--- config.mk ---
export PLATFORM = asap7
export DESIGN_NAME = uart_transmit
export DESIGN_NICKNAME = d
export VERILOG_FILES = /design/src/rtl/uart_pkg.sv /design/src/rtl/uart_baud_tick.sv /design/src/rtl/uart_transmit.sv
export SDC_FILE = /design/constraint.sdc
export NUM_CORES = 1
export LEC_CHECK = 0
export BUFFER_PORTS_ARGS = -buffer_cell BUFx2_ASAP7_75t_R
export CELL_PAD_IN_SITES_DETAIL_PLACEMENT = 1
export CELL_PAD_IN_SITES_GLOBAL_PLACEMENT = 1
export CORE_MARGIN = 1.2
export CORE_UTILIZATION = 50
export CORNER = BC
export CTS_CLUSTER_DIAMETER = 5
export DETAILED_ROUTE_END_ITERATION = 8
export GPL_TIMING_DRIVEN = 0
export PLACE_DENSITY_LB_ADDON = 0.15
export SYNTH_ARGS = -nofsm -noshare
export SYNTH_HDL_FRONTEND = slang
export SYNTH_SLANG_ARGS = --single-unit
export TNS_END_PERCENT = 10
--- constraint.sdc ---
# times in ps, capacitances in fF
create_clock -name clock -period 600 [get_ports clock]
set_clock_uncertainty 15 [all_clocks]
set_input_delay 180 -clock clock [delete_from_list [all_inputs] [get_ports clock]]
set_output_delay 180 -clock clock [all_outputs]
set_load 5 [all_outputs]
--- src/rtl/uart_pkg.sv ---
// uart_pkg: shared UART state encoding, line levels and baud helper (PARITY state only with UART_TX_PARITY_EN).
package uart_pkg;
  localparam int DATA_BITS = 8;
  localparam logic IDLE_LEVEL = 1'b1;
  localparam logic START_LEVEL = 1'b0;
  localparam logic STOP_LEVEL = 1'b1;
  typedef enum logic [2:0] {
    IDLE  = 3'd0,
    START = 3'd1,
    DATA  = 3'd2,
`ifdef UART_TX_PARITY_EN
    PARITY = 3'd3,
`endif
    STOP  = 3'd4
  } tx_state_t;
  function automatic int baud_ticks(input int clk_speed, input int baud_rate);
    return clk_speed / baud_rate;
  endfunction
endpackage

--- src/rtl/uart_baud_tick.sv ---
// uart_baud_tick: per-bit cycle counter with sync clear/enable and a last-cycle strobe.
module uart_baud_tick #(
  parameter int BAUD_TICK = 16,
  parameter int WIDTH = $clog2(BAUD_TICK)
) (
  input  logic clk,
  input  logic rst,
  input  logic clr_i,
  input  logic en_i,
  output logic tick_last_o
);
  logic [WIDTH-1:0] cnt_q, cnt_d;
  assign tick_last_o = cnt_q == WIDTH'(BAUD_TICK - 1);
  always_comb cnt_d = clr_i ? '0 : !en_i ? cnt_q : tick_last_o ? '0 : cnt_q + WIDTH'(1);
  always_ff @(posedge clk)
    if (rst) cnt_q <= '0;
    else cnt_q <= cnt_d;
endmodule

--- src/rtl/uart_transmit.sv ---
// uart_transmit: 8N1 serial transmitter with valid/ready byte intake.
// Define UART_TX_PARITY_EN to insert an even-parity bit between data and stop.
module uart_transmit
  import uart_pkg::*;
#(
  parameter int CLK_SPEED = 50_000_000,
  parameter int BAUD_RATE = 9600
) (
  input  logic       clock,
  input  logic       reset,
  input  logic [7:0] data_in,
  input  logic       send,
  output logic       ready,
  output logic       tx,
  output logic       busy,
  output logic       finished_send
);
  localparam int BAUD_TICK = baud_ticks(CLK_SPEED, BAUD_RATE);
  localparam int BAUD_TICK_WIDTH = $clog2(BAUD_TICK);
  tx_state_t state_q, state_d;
  logic [7:0] shift_q, shift_d;
  logic [2:0] bit_q, bit_d;
  logic tx_q, tx_d;
  logic tick_last;
`ifdef UART_TX_PARITY_EN
  logic par_q, par_d;
`endif
  uart_baud_tick #(.BAUD_TICK(BAUD_TICK), .WIDTH(BAUD_TICK_WIDTH)) u_tick (
    .clk(clock),
    .rst(reset),
    .clr_i(ready),
    .en_i(busy),
    .tick_last_o(tick_last)
  );
  assign ready = state_q == IDLE;
  assign busy = ~ready;
  assign tx = tx_q;
  assign finished_send = state_q == STOP && tick_last;
  always_comb begin
    state_d = state_q;
    shift_d = shift_q;
    bit_d = bit_q;
`ifdef UART_TX_PARITY_EN
    par_d = par_q;
`endif
    case (state_q)
      IDLE: if (send) begin
        state_d = START;
        shift_d = data_in;
        bit_d = '0;
`ifdef UART_TX_PARITY_EN
        par_d = ^data_in;
`endif
      end
      START: if (tick_last) state_d = DATA;
      DATA: if (tick_last) begin
        shift_d = shift_q >> 1;
        bit_d = bit_q + 3'd1;
`ifdef UART_TX_PARITY_EN
        if (bit_q == 3'(DATA_BITS - 1)) state_d = PARITY;
`else
        if (bit_q == 3'(DATA_BITS - 1)) state_d = STOP;
`endif
      end
`ifdef UART_TX_PARITY_EN
      PARITY: if (tick_last) state_d = STOP;
`endif
      STOP: if (tick_last) state_d = IDLE;
      default: state_d = IDLE;
    endcase
    // tx is driven from the next state so the line changes on the same edge as the FSM
    tx_d = state_d == START ? START_LEVEL : state_d == DATA ? shift_d[0] : state_d == STOP ? STOP_LEVEL : IDLE_LEVEL;
`ifdef UART_TX_PARITY_EN
    if (state_d == PARITY) tx_d = par_q;
`endif
  end
  always_ff @(posedge clock)
    if (reset) begin
      state_q <= IDLE;
      shift_q <= '0;
      bit_q <= '0;
      tx_q <= IDLE_LEVEL;
    end else begin
      state_q <= state_d;
      shift_q <= shift_d;
      bit_q <= bit_d;
      tx_q <= tx_d;
    end
`ifdef UART_TX_PARITY_EN
  always_ff @(posedge clock)
    if (reset) par_q <= 1'b0;
    else par_q <= par_d;
`endif
endmodule

==> run summary, run 1 <==
===========================================================================
Post-synthesis xor/xnor area fraction ........................       0.0251
Yosys warning count ..........................................            1
Number of top-level pins .....................................           15
Post-synthesis async set-or-reset flop share .................            0
Worst-path cell with the longest stage delay ................. DFFHQNx1_ASAP7_75t_R
DR WL M4 .....................................................        17 um
Critical Path Start Type .....................................    flip-flop
Via count of the first global-routing pass ...................         1359
Power density over the cells ................................. 5550 nW/um^2
Initial standard-cell utilization of the core ................        0.529
Overall power after layout ...................................     0.121 mW
Clock transition at path regs ................................        34 ps
Status ....................................................... finished clean
Highest metal layer with signal wires ........................           M5
Arr. time, crit path .........................................       208 ps
Mean Syn Cell Area ...........................................   0.132 um^2
Vias per cell ................................................         6.33
Max-cap violations ...........................................            0
DR pass1 iterations ..........................................            4
Maximum single-stage delay on the critical path ..............        55 ps
Post-route M2 wirelength .....................................       140 um
Summed instance area of the synthesized netlist ..............    19.2 um^2
Combinational share of power .................................        0.118
Worst-Margin Slew ............................................      49.4 ps
Top achievable clock speed ...................................     2480 MHz
Worst hold slack .............................................      34.7 ps
Clock Root Buffer ............................................ BUFx2_ASAP7_75t_R
Floorplan Core Area ..........................................    36.2 um^2
Maximum fanout along the worst path ..........................            9
Vias after detailed routing ..................................         1304
Adder-cell share of the synthesized area .....................            0
Wire length of the first global-routing pass .................       563 um
Portion of total power attributed to the clock network .......        0.269
Clock tree from TritonCTS ....................................         done
Worst-skew pair later-pin latency ............................        38 ps
FP Rows ......................................................           22
CP required ..................................................       405 ps
Sinks on Clock Net ...........................................           28
Final ANT Viol Nets ..........................................            0
Fin crit share ...............................................        0.671
Classification of the worst-slack hold path ..................      reg2reg
Complex-gate fraction of the synthesized area ................        0.138
Worst slew margin ............................................        0.846
Count of distinct cell types in the synthesized netlist ......           28
Sequential cell area fraction in the yosys report ............        0.426
Violation count after the first detailed-route iteration .....           17
Global routing usage summed across all routing layers ........       0.0562
Routability Congestion .......................................        0.476
Largest family of logic cells by synthesized area ............ simple AND/OR/NAND/NOR gates
Post-Route Setup TNS .........................................         0 ps
RSZ-0062 raised after global routing .........................        false
Number of H-tree levels ......................................            1
Area of the die ..............................................    73.8 um^2
DR WL M3 .....................................................       156 um
Final period demand of the worst path ........................       403 ps
Number of inserted filler cells in the final layout ..........          285
Leakage dissipation ..........................................      13.0 nW
Worst voltage drop across the vdd grid .......................      1.48 mV
Setup Viol. Count Final ......................................            0
Cell-by-cell trace of the critical path ...................... OR4x1 -> NOR3x1 -> AND2x2 -> AND3x1 -> BUFx2
Net switching power of the design ............................    0.0305 mW
Setup CP Type ................................................      reg2out
Wire length per cell after detailed routing ..................      1.59 um
Pin count of the biggest net entering global routing .........           16
Die Span Y ...................................................      8.59 um
Flip-flop cell with the highest count after synthesis ........ DFFHQNx1_ASAP7_75t_R
Final Hold Fails .............................................            0
Internal .....................................................    0.0900 mW
Post-DP HPWL .................................................       254 um
Post-cts sizing count ........................................            0
Number of antenna diodes .....................................            0
Global-route congestion overflow total .......................            0
Sequential group share of total power ........................        0.613
Num CTS Buffers ..............................................            3
Net count after synthesis ....................................          156
Post-synthesis simple-gate area fraction .....................        0.365
Fraction of layout instances using a drive strength above 1 ..        0.346
DRC errors left ..............................................            0
Maximum clock path buffer count ..............................            2
Post-CTS Repair Setup Buffers ................................            0
CP Capture Type .............................................. primary output
Switching fraction of total power ............................        0.253
Post-cts hold buffer count ...................................            0
Final-stage net count ........................................          174
Area growth, synth to finish .................................        13.4%
Synthesized netlist cell count ...............................          145
Synthesis-stage register bit count ...........................           28
Total count of max-transition violations in the final report .            0
Total wirelength of the detailed-routed design ...............       327 um
Port bufs ....................................................           13
Die X ........................................................      8.59 um
===========================================================================
[cell type report]
| cell class | instances | area (um^2) | area share |
|---|---|---|---|
| Multi-Input combinational cell | 101 | 10.1 | 0.465 |
| Inverter | 12 | 0.525 | 0.0242 |
| Buffer | 4 | 0.365 | 0.0168 |
| Timing Repair Buffer | 13 | 0.948 | 0.0436 |
| Clock buffer | 4 | 0.335 | 0.0154 |
| Sequential cell | 28 | 8.16 | 0.376 |
| Tap cell | 44 | 1.28 | 0.0591 |
[path summary, 6_finish.rpt]
kind | slack (ps) | cells past startpoint | end | from
max | 197 | 5 | finished_send | u_tick.cnt_q[0]
min | 35 | 2 | u_tick.cnt_q[11] | u_tick.cnt_q[11]
max reg2reg | 364 | 5 | u_tick.cnt_q[12] | u_tick.cnt_q[0]
min reg2reg | 35 | 2 | u_tick.cnt_q[11] | u_tick.cnt_q[11]
[synthesized netlist by cell type, types with 2 or more instances]
| library cell | n | share of area |
|---|---|---|
| OR3x2_ASAP7_75t_R | 2 | 0.011 |
| OA21x2_ASAP7_75t_R | 9 | 0.048 |
| AOI21x1_ASAP7_75t_R | 2 | 0.012 |
| AND2x2_ASAP7_75t_R | 9 | 0.041 |
| AND3x1_ASAP7_75t_R | 14 | 0.064 |
| AO32x1_ASAP7_75t_R | 8 | 0.049 |
| DFFHQNx1_ASAP7_75t_R | 28 | 0.43 |
| NOR2x1_ASAP7_75t_R | 12 | 0.055 |
| OA211x2_ASAP7_75t_R | 2 | 0.012 |
| OR4x1_ASAP7_75t_R | 5 | 0.027 |
| OR2x4_ASAP7_75t_R | 2 | 0.012 |
| OAI21x1_ASAP7_75t_R | 2 | 0.012 |
| XOR2x2_ASAP7_75t_R | 3 | 0.025 |
| OR2x2_ASAP7_75t_R | 3 | 0.014 |
| NAND2x1_ASAP7_75t_R | 15 | 0.068 |
| OR5x1_ASAP7_75t_R | 2 | 0.012 |
| OR3x1_ASAP7_75t_R | 3 | 0.014 |
| BUFx2_ASAP7_75t_R | 3 | 0.011 |
| INVx1_ASAP7_75t_R | 12 | 0.027 |
[metal layers]
metal	vias to the layer above	GRT usage
M1	540	-
M2	705	0.126
M3	48	0.111
M4	11	0.0125
M5	0	0.0216
M6	0	0
M7	-	0
[registers in the layout, summed over array words and instances (netlist names)]
| signal | count |
|---|---|
| tx | 1 |
| u_tick.cnt_q | 13 |
| state_q | 3 |
| bit_q | 3 |
| shift_q | 8 |
[cells in the final DEF, fill, tap and decap left out]
cell / Yosys / layout
OAI21x1_ASAP7_75t_R: 2 / 2
AND2x4_ASAP7_75t_R: 1 / 1
NOR3x1_ASAP7_75t_R: 1 / 1
AO32x1_ASAP7_75t_R: 8 / 8
OR5x1_ASAP7_75t_R: 2 / 2
NAND2x1_ASAP7_75t_R: 15 / 15
NOR2x1_ASAP7_75t_R: 12 / 12
OR3x4_ASAP7_75t_R: 1 / 1
OR4x2_ASAP7_75t_R: 1 / 1
OR3x2_ASAP7_75t_R: 2 / 2
BUFx6f_ASAP7_75t_R: 1 / 1
OA211x2_ASAP7_75t_R: 2 / 2
AND2x2_ASAP7_75t_R: 9 / 9
OR2x2_ASAP7_75t_R: 3 / 3
AOI21x1_ASAP7_75t_R: 2 / 2
DFFHQNx1_ASAP7_75t_R: 28 / 28
OR3x1_ASAP7_75t_R: 3 / 3
OR2x4_ASAP7_75t_R: 2 / 2
INVx1_ASAP7_75t_R: 12 / 12
XOR2x2_ASAP7_75t_R: 3 / 3
OR5x2_ASAP7_75t_R: 1 / 1
OA21x2_ASAP7_75t_R: 9 / 9
BUFx2_ASAP7_75t_R: 3 / 19
BUFx4f_ASAP7_75t_R: 0 / 1
OR4x1_ASAP7_75t_R: 5 / 5
AND4x2_ASAP7_75t_R: 1 / 1
AND3x1_ASAP7_75t_R: 14 / 14
AO21x1_ASAP7_75t_R: 1 / 1
AND4x1_ASAP7_75t_R: 1 / 1
[power by group through the flow]
stage	sequential (mW)	clock (mW)	combinational, mW
5_1_grt	0.0741	0.0344	0.0150
4_1_cts	0.0739	0.0329	0.0143
3_3_place_gp	0.0765	0	0.0140
3_5_place_dp	0.0766	0	0.0143
2_1_floorplan	0.0764	0	0.0112
6_report	0.0739	0.0325	0.0142
[cells by family (layout without fill, tap and decap cells)]
group / count (synthesis) / count (layout)
compound gates: 24 / 24
xor+xnor: 3 / 3
buf+inv: 16 / 33
flops: 28 / 28
simple gates: 74 / 74
[stage by stage]
stage / util / setup slack (ps) / instances / area [um^2]
3_5_place_dp: 0.590 / 244 / 202 / 21.4
3_3_place_gp: 0.590 / 245 / 202 / 21.4
2_1_floorplan: - / 260 / 145 / 19.2
5_1_grt: 0.599 / 189 / 206 / 21.7
4_1_cts: 0.599 / 197 / 206 / 21.7
6_report: 0.599 / 197 / 206 / 21.7
[critical path: cells and delay by family (launching register included)]
kind | cells | cell delay [ps]
buffers and inverters | 1 | 20
and+or+nand+nor | 4 | 92
DFF | 1 | 55
No activity file was read; power rests on OpenSTA's default activity.
==> run 2, diff against run 1 <==
ABC_AREA = 1   (was default)
CORE_UTILIZATION = 46   (was 50)
clock period = 375 ps   (was 600 ps; I/O delays follow)
==> run 2 against run 1 <==
  * Synthesized area grew 13%
  * Core utilization fell by 5.0 points
  * Hold slack lost 0.79 ps
  * Sequential share of layout area decreased by 3.9 points
  * Critical path depth rose by 1
  * Cell count rose by 15%
  * Die area increased by 16%
  * Cell area rose by 12%
  * Clock power is 35% higher
  * Via count increased by 2.5%
==> run summary, run 2 <==
================================================================================
Worst-skew pair later-pin latency .................................        38 ps   about the same
Worst-Margin Slew .................................................      56.9 ps   was 49.4 ps
Power density over the cells ...................................... 7980 nW/um^2   was 5550 nW/um^2
Post-synthesis async set-or-reset flop share ......................            0   unchanged
Total wirelength of the detailed-routed design ....................       353 um   was 327 um
DRC errors left ...................................................            0   unchanged
Final Hold Fails ..................................................            0   unchanged
Violation count after the first detailed-route iteration ..........           24   was 17
Number of inserted filler cells in the final layout ...............          334   was 285
RSZ-0062 raised after global routing ..............................        false   unchanged
Setup Viol. Count Final ...........................................            0   unchanged
Reg-to-Reg End ....................................................     bit_q[2]   was u_tick.cnt_q[12]
Reg-to-reg critical path startpoint ............................... u_tick.cnt_q[0]   unchanged
Mean Syn Cell Area ................................................   0.125 um^2   was 0.132 um^2
Num CTS Buffers ...................................................            3   unchanged
Critical Path Start Type ..........................................    flip-flop   unchanged
Die X .............................................................      9.26 um   was 8.59 um
CP required .......................................................       248 ps   was 405 ps
Top achievable clock speed ........................................     3140 MHz
Cell count of the worst hold path .................................            3   was 2
Startpoint of the lowest-slack hold path ..........................   shift_q[0]   was u_tick.cnt_q[11]
Leakage dissipation ...............................................      14.0 nW   was 13.0 nW
Post-CTS Repair Setup Buffers .....................................            0   unchanged
Final-stage net count .............................................          202   was 174
Final period demand of the worst path .............................       318 ps
Register-to-Register Path Depth ...................................            8   was 5
Maximum clock path buffer count ...................................            2   unchanged
Sequential cell area fraction in the yosys report .................        0.377   was 0.426
Max-cap violations ................................................            0   unchanged
Classification of the worst-slack hold path .......................      reg2reg   unchanged
Worst-case setup slack after placement ............................       102 ps   was 244 ps
Placed inst area ..................................................    24.0 um^2   was 21.4 um^2
Wire length of the first global-routing pass ......................       601 um   was 563 um
Die Span Y ........................................................      9.26 um   was 8.59 um
Port bufs .........................................................           13   unchanged
Number of antenna diodes ..........................................            0   unchanged
Post-DP HPWL ......................................................       285 um   was 254 um
Post-cts hold buffer count ........................................            0   unchanged
Total count of max-transition violations in the final report ......            0   unchanged
Fraction of layout instances using a drive strength above 1 .......        0.259   was 0.346
Net count after synthesis .........................................          184   was 156
Biggest area consumer among synthesized cells ..................... DFFHQNx1_ASAP7_75t_R   unchanged
Final standard cell count with taps included and fillers excluded .          237   was 206
Wire length per cell after detailed routing .......................      1.49 um   was 1.59 um
Final core utilization ............................................        0.550   was 0.599
Maximum fanout along the worst path ...............................            6   was 9
Synthesis-stage register bit count ................................           28   unchanged
Final ANT Viol Nets ...............................................            0   unchanged
Clock transition at path regs .....................................        35 ps   was 34 ps
Worst voltage drop across the vdd grid ............................      1.84 mV   was 1.48 mV
Status ............................................................ finished clean   unchanged
Number of top-level pins ..........................................           15   unchanged
CP Capture Type ................................................... primary output   unchanged
Maximum single-stage delay on the critical path ...................        56 ps   was 55 ps
Number of H-tree levels ...........................................            1   unchanged
R2r setup slk .....................................................       161 ps   was 364 ps
Post-cts sizing count .............................................            0   unchanged
Clock Root Buffer ................................................. BUFx2_ASAP7_75t_R   unchanged
Multi-input combinational cell area ...............................    11.9 um^2   was 10.1 um^2
Global routing usage summed across all routing layers .............       0.0525   was 0.0562
Post-Route Setup TNS ..............................................         0 ps   unchanged
Pin count of the biggest net entering global routing ..............           15   was 16
Synthesized netlist cell count ....................................          173   was 145
Worst slew margin .................................................        0.822   was 0.846
Placed Instances ..................................................          234   was 202
Cell types with the largest area share after synthesis ............ DFFHQNx1_ASAP7_75t_R, NAND2x1_ASAP7_75t_R, AND3x1_ASAP7_75t_R   unchanged
Arr. time, crit path ..............................................       191 ps   was 208 ps
Vias after detailed routing .......................................         1336   was 1304
Vias per cell .....................................................         5.64   was 6.33
DR pass1 iterations ...............................................            4   unchanged
Cell-by-cell trace of the critical path ........................... INVx2 -> AND4x1 -> NAND2x2 -> NOR2x2 -> AND2x2 -> BUFx2   was OR4x1 -> NOR3x1 -> AND2x2 -> AND3x1 -> BUFx2
Global-route congestion overflow total ............................            0   unchanged
Commonest cells post-synth ........................................ DFFHQNx1_ASAP7_75t_R, NAND2x1_ASAP7_75t_R, INVx1_ASAP7_75t_R   was DFFHQNx1_ASAP7_75t_R, NAND2x1_ASAP7_75t_R, AND3x1_ASAP7_75t_R
Summed instance area of the synthesized netlist ...................    21.7 um^2   was 19.2 um^2
Post-route cell area ..............................................    24.2 um^2   was 21.7 um^2
Initial standard-cell utilization of the core .....................        0.491   was 0.529
Leading registers by flop count ................................... u_tick.cnt_q x13, shift_q x8   unchanged
Hold EP ...........................................................           tx   was u_tick.cnt_q[11]
Overall power after layout ........................................     0.193 mW   was 0.121 mW
Reg area ..........................................................    8.16 um^2   unchanged
Worst-path cell with the longest stage delay ...................... DFFHQNx1_ASAP7_75t_R   unchanged
Flip-flop cell with the highest count after synthesis ............. DFFHQNx1_ASAP7_75t_R   unchanged
Area growth, synth to finish ......................................        11.8%   was 13.4%
Area of the die ...................................................    85.8 um^2   was 73.8 um^2
Largest register FFs ..............................................           13   unchanged
Sinks on Clock Net ................................................           28   unchanged
Count leader, synth ............................................... DFFHQNx1_ASAP7_75t_R   unchanged
Worst hold slack ..................................................      33.9 ps   was 34.7 ps
Fin crit share ....................................................        0.849
Gate family responsible for the most delay along the worst path ... simple AND/OR/NAND/NOR gates   unchanged
Most flops, register .............................................. u_tick.cnt_q   unchanged
Floorplan Core Area ...............................................    44.1 um^2   was 36.2 um^2
Clock tree from TritonCTS .........................................         done   unchanged
Commonest non-fill, non-tap cell in the layout .................... DFFHQNx1_ASAP7_75t_R   unchanged
Routability Congestion ............................................        0.516   was 0.476
Most frequent cells in the layout ................................. DFFHQNx1_ASAP7_75t_R, NAND2x1_ASAP7_75t_R, INVx1_ASAP7_75t_R, AND3x1_ASAP7_75t_R   was DFFHQNx1_ASAP7_75t_R, BUFx2_ASAP7_75t_R, NAND2x1_ASAP7_75t_R, AND3x1_ASAP7_75t_R
Via count of the first global-routing pass ........................         1438   was 1359
Yosys warning count ...............................................            1   unchanged
Setup CP Type .....................................................      reg2out   unchanged
Share of the synthesized area in the top cell type ................        0.377   was 0.426
Buf/Inv on CP .....................................................            2   was 1
Setup WS post-layout ..............................................      56.6 ps   was 197 ps
Count of distinct cell types in the synthesized netlist ...........           26   was 28
FP Rows ...........................................................           24   was 22
================================================================================
run 2: tightest hold or removal path, stage by stage, from the launching register on:
cell	delay, ps
DFFHQNx1_ASAP7_75t_R	39
INVx1_ASAP7_75t_R	7
AOI21x1_ASAP7_75t_R	11
AOI21x1_ASAP7_75t_R	7
run 2: power breakdown:
part           switching, mW  internal [mW]
combinational         0.0180         0.0120
sequential           0.00288          0.117
clock                 0.0328         0.0111
run 2: logic make-up after synthesis:
group | after synthesis | share of synthesized area
flops | 28 | 0.377
simple gates | 82 | 0.380
buf+inv | 30 | 0.0727
xor+xnor | 1 | 0.00740
compound gates | 32 | 0.163
run 2: worst max-delay path by stage:
stage / end / depth (start not counted) / from / slack (ps)
finish: finished_send / 6 / u_tick.cnt_q[4] / 57
global placement: finished_send / 6 / u_tick.cnt_q[4] / 103
CTS: finished_send / 6 / u_tick.cnt_q[4] / 56
detailed placement: finished_send / 6 / u_tick.cnt_q[4] / 102
global route: finished_send / 6 / u_tick.cnt_q[4] / 50
floorplan: finished_send / 5 / u_tick.cnt_q[4] / 120
run 2: metal layers:
layer	vias up	global-route usage	wire length [um]	share of wire
M7	-	0	0	0
M6	0	0	0	0
M1	583	-	-	-
M2	716	0.114	156	0.44
M3	29	0.112	175	0.50
M5	0	0.0127	6	0.017
M4	8	0.0127	14	0.040
run 2: layout make-up:
cell class / instances / area share
Multi-Input combinational cell: 115 / 0.492
Sequential cell: 28 / 0.337
Tap cell: 48 / 0.0578
Inverter: 27 / 0.0548
Timing Repair Buffer: 13 / 0.0391
Buffer: 3 / 0.0102
Clock buffer: 3 / 0.00903
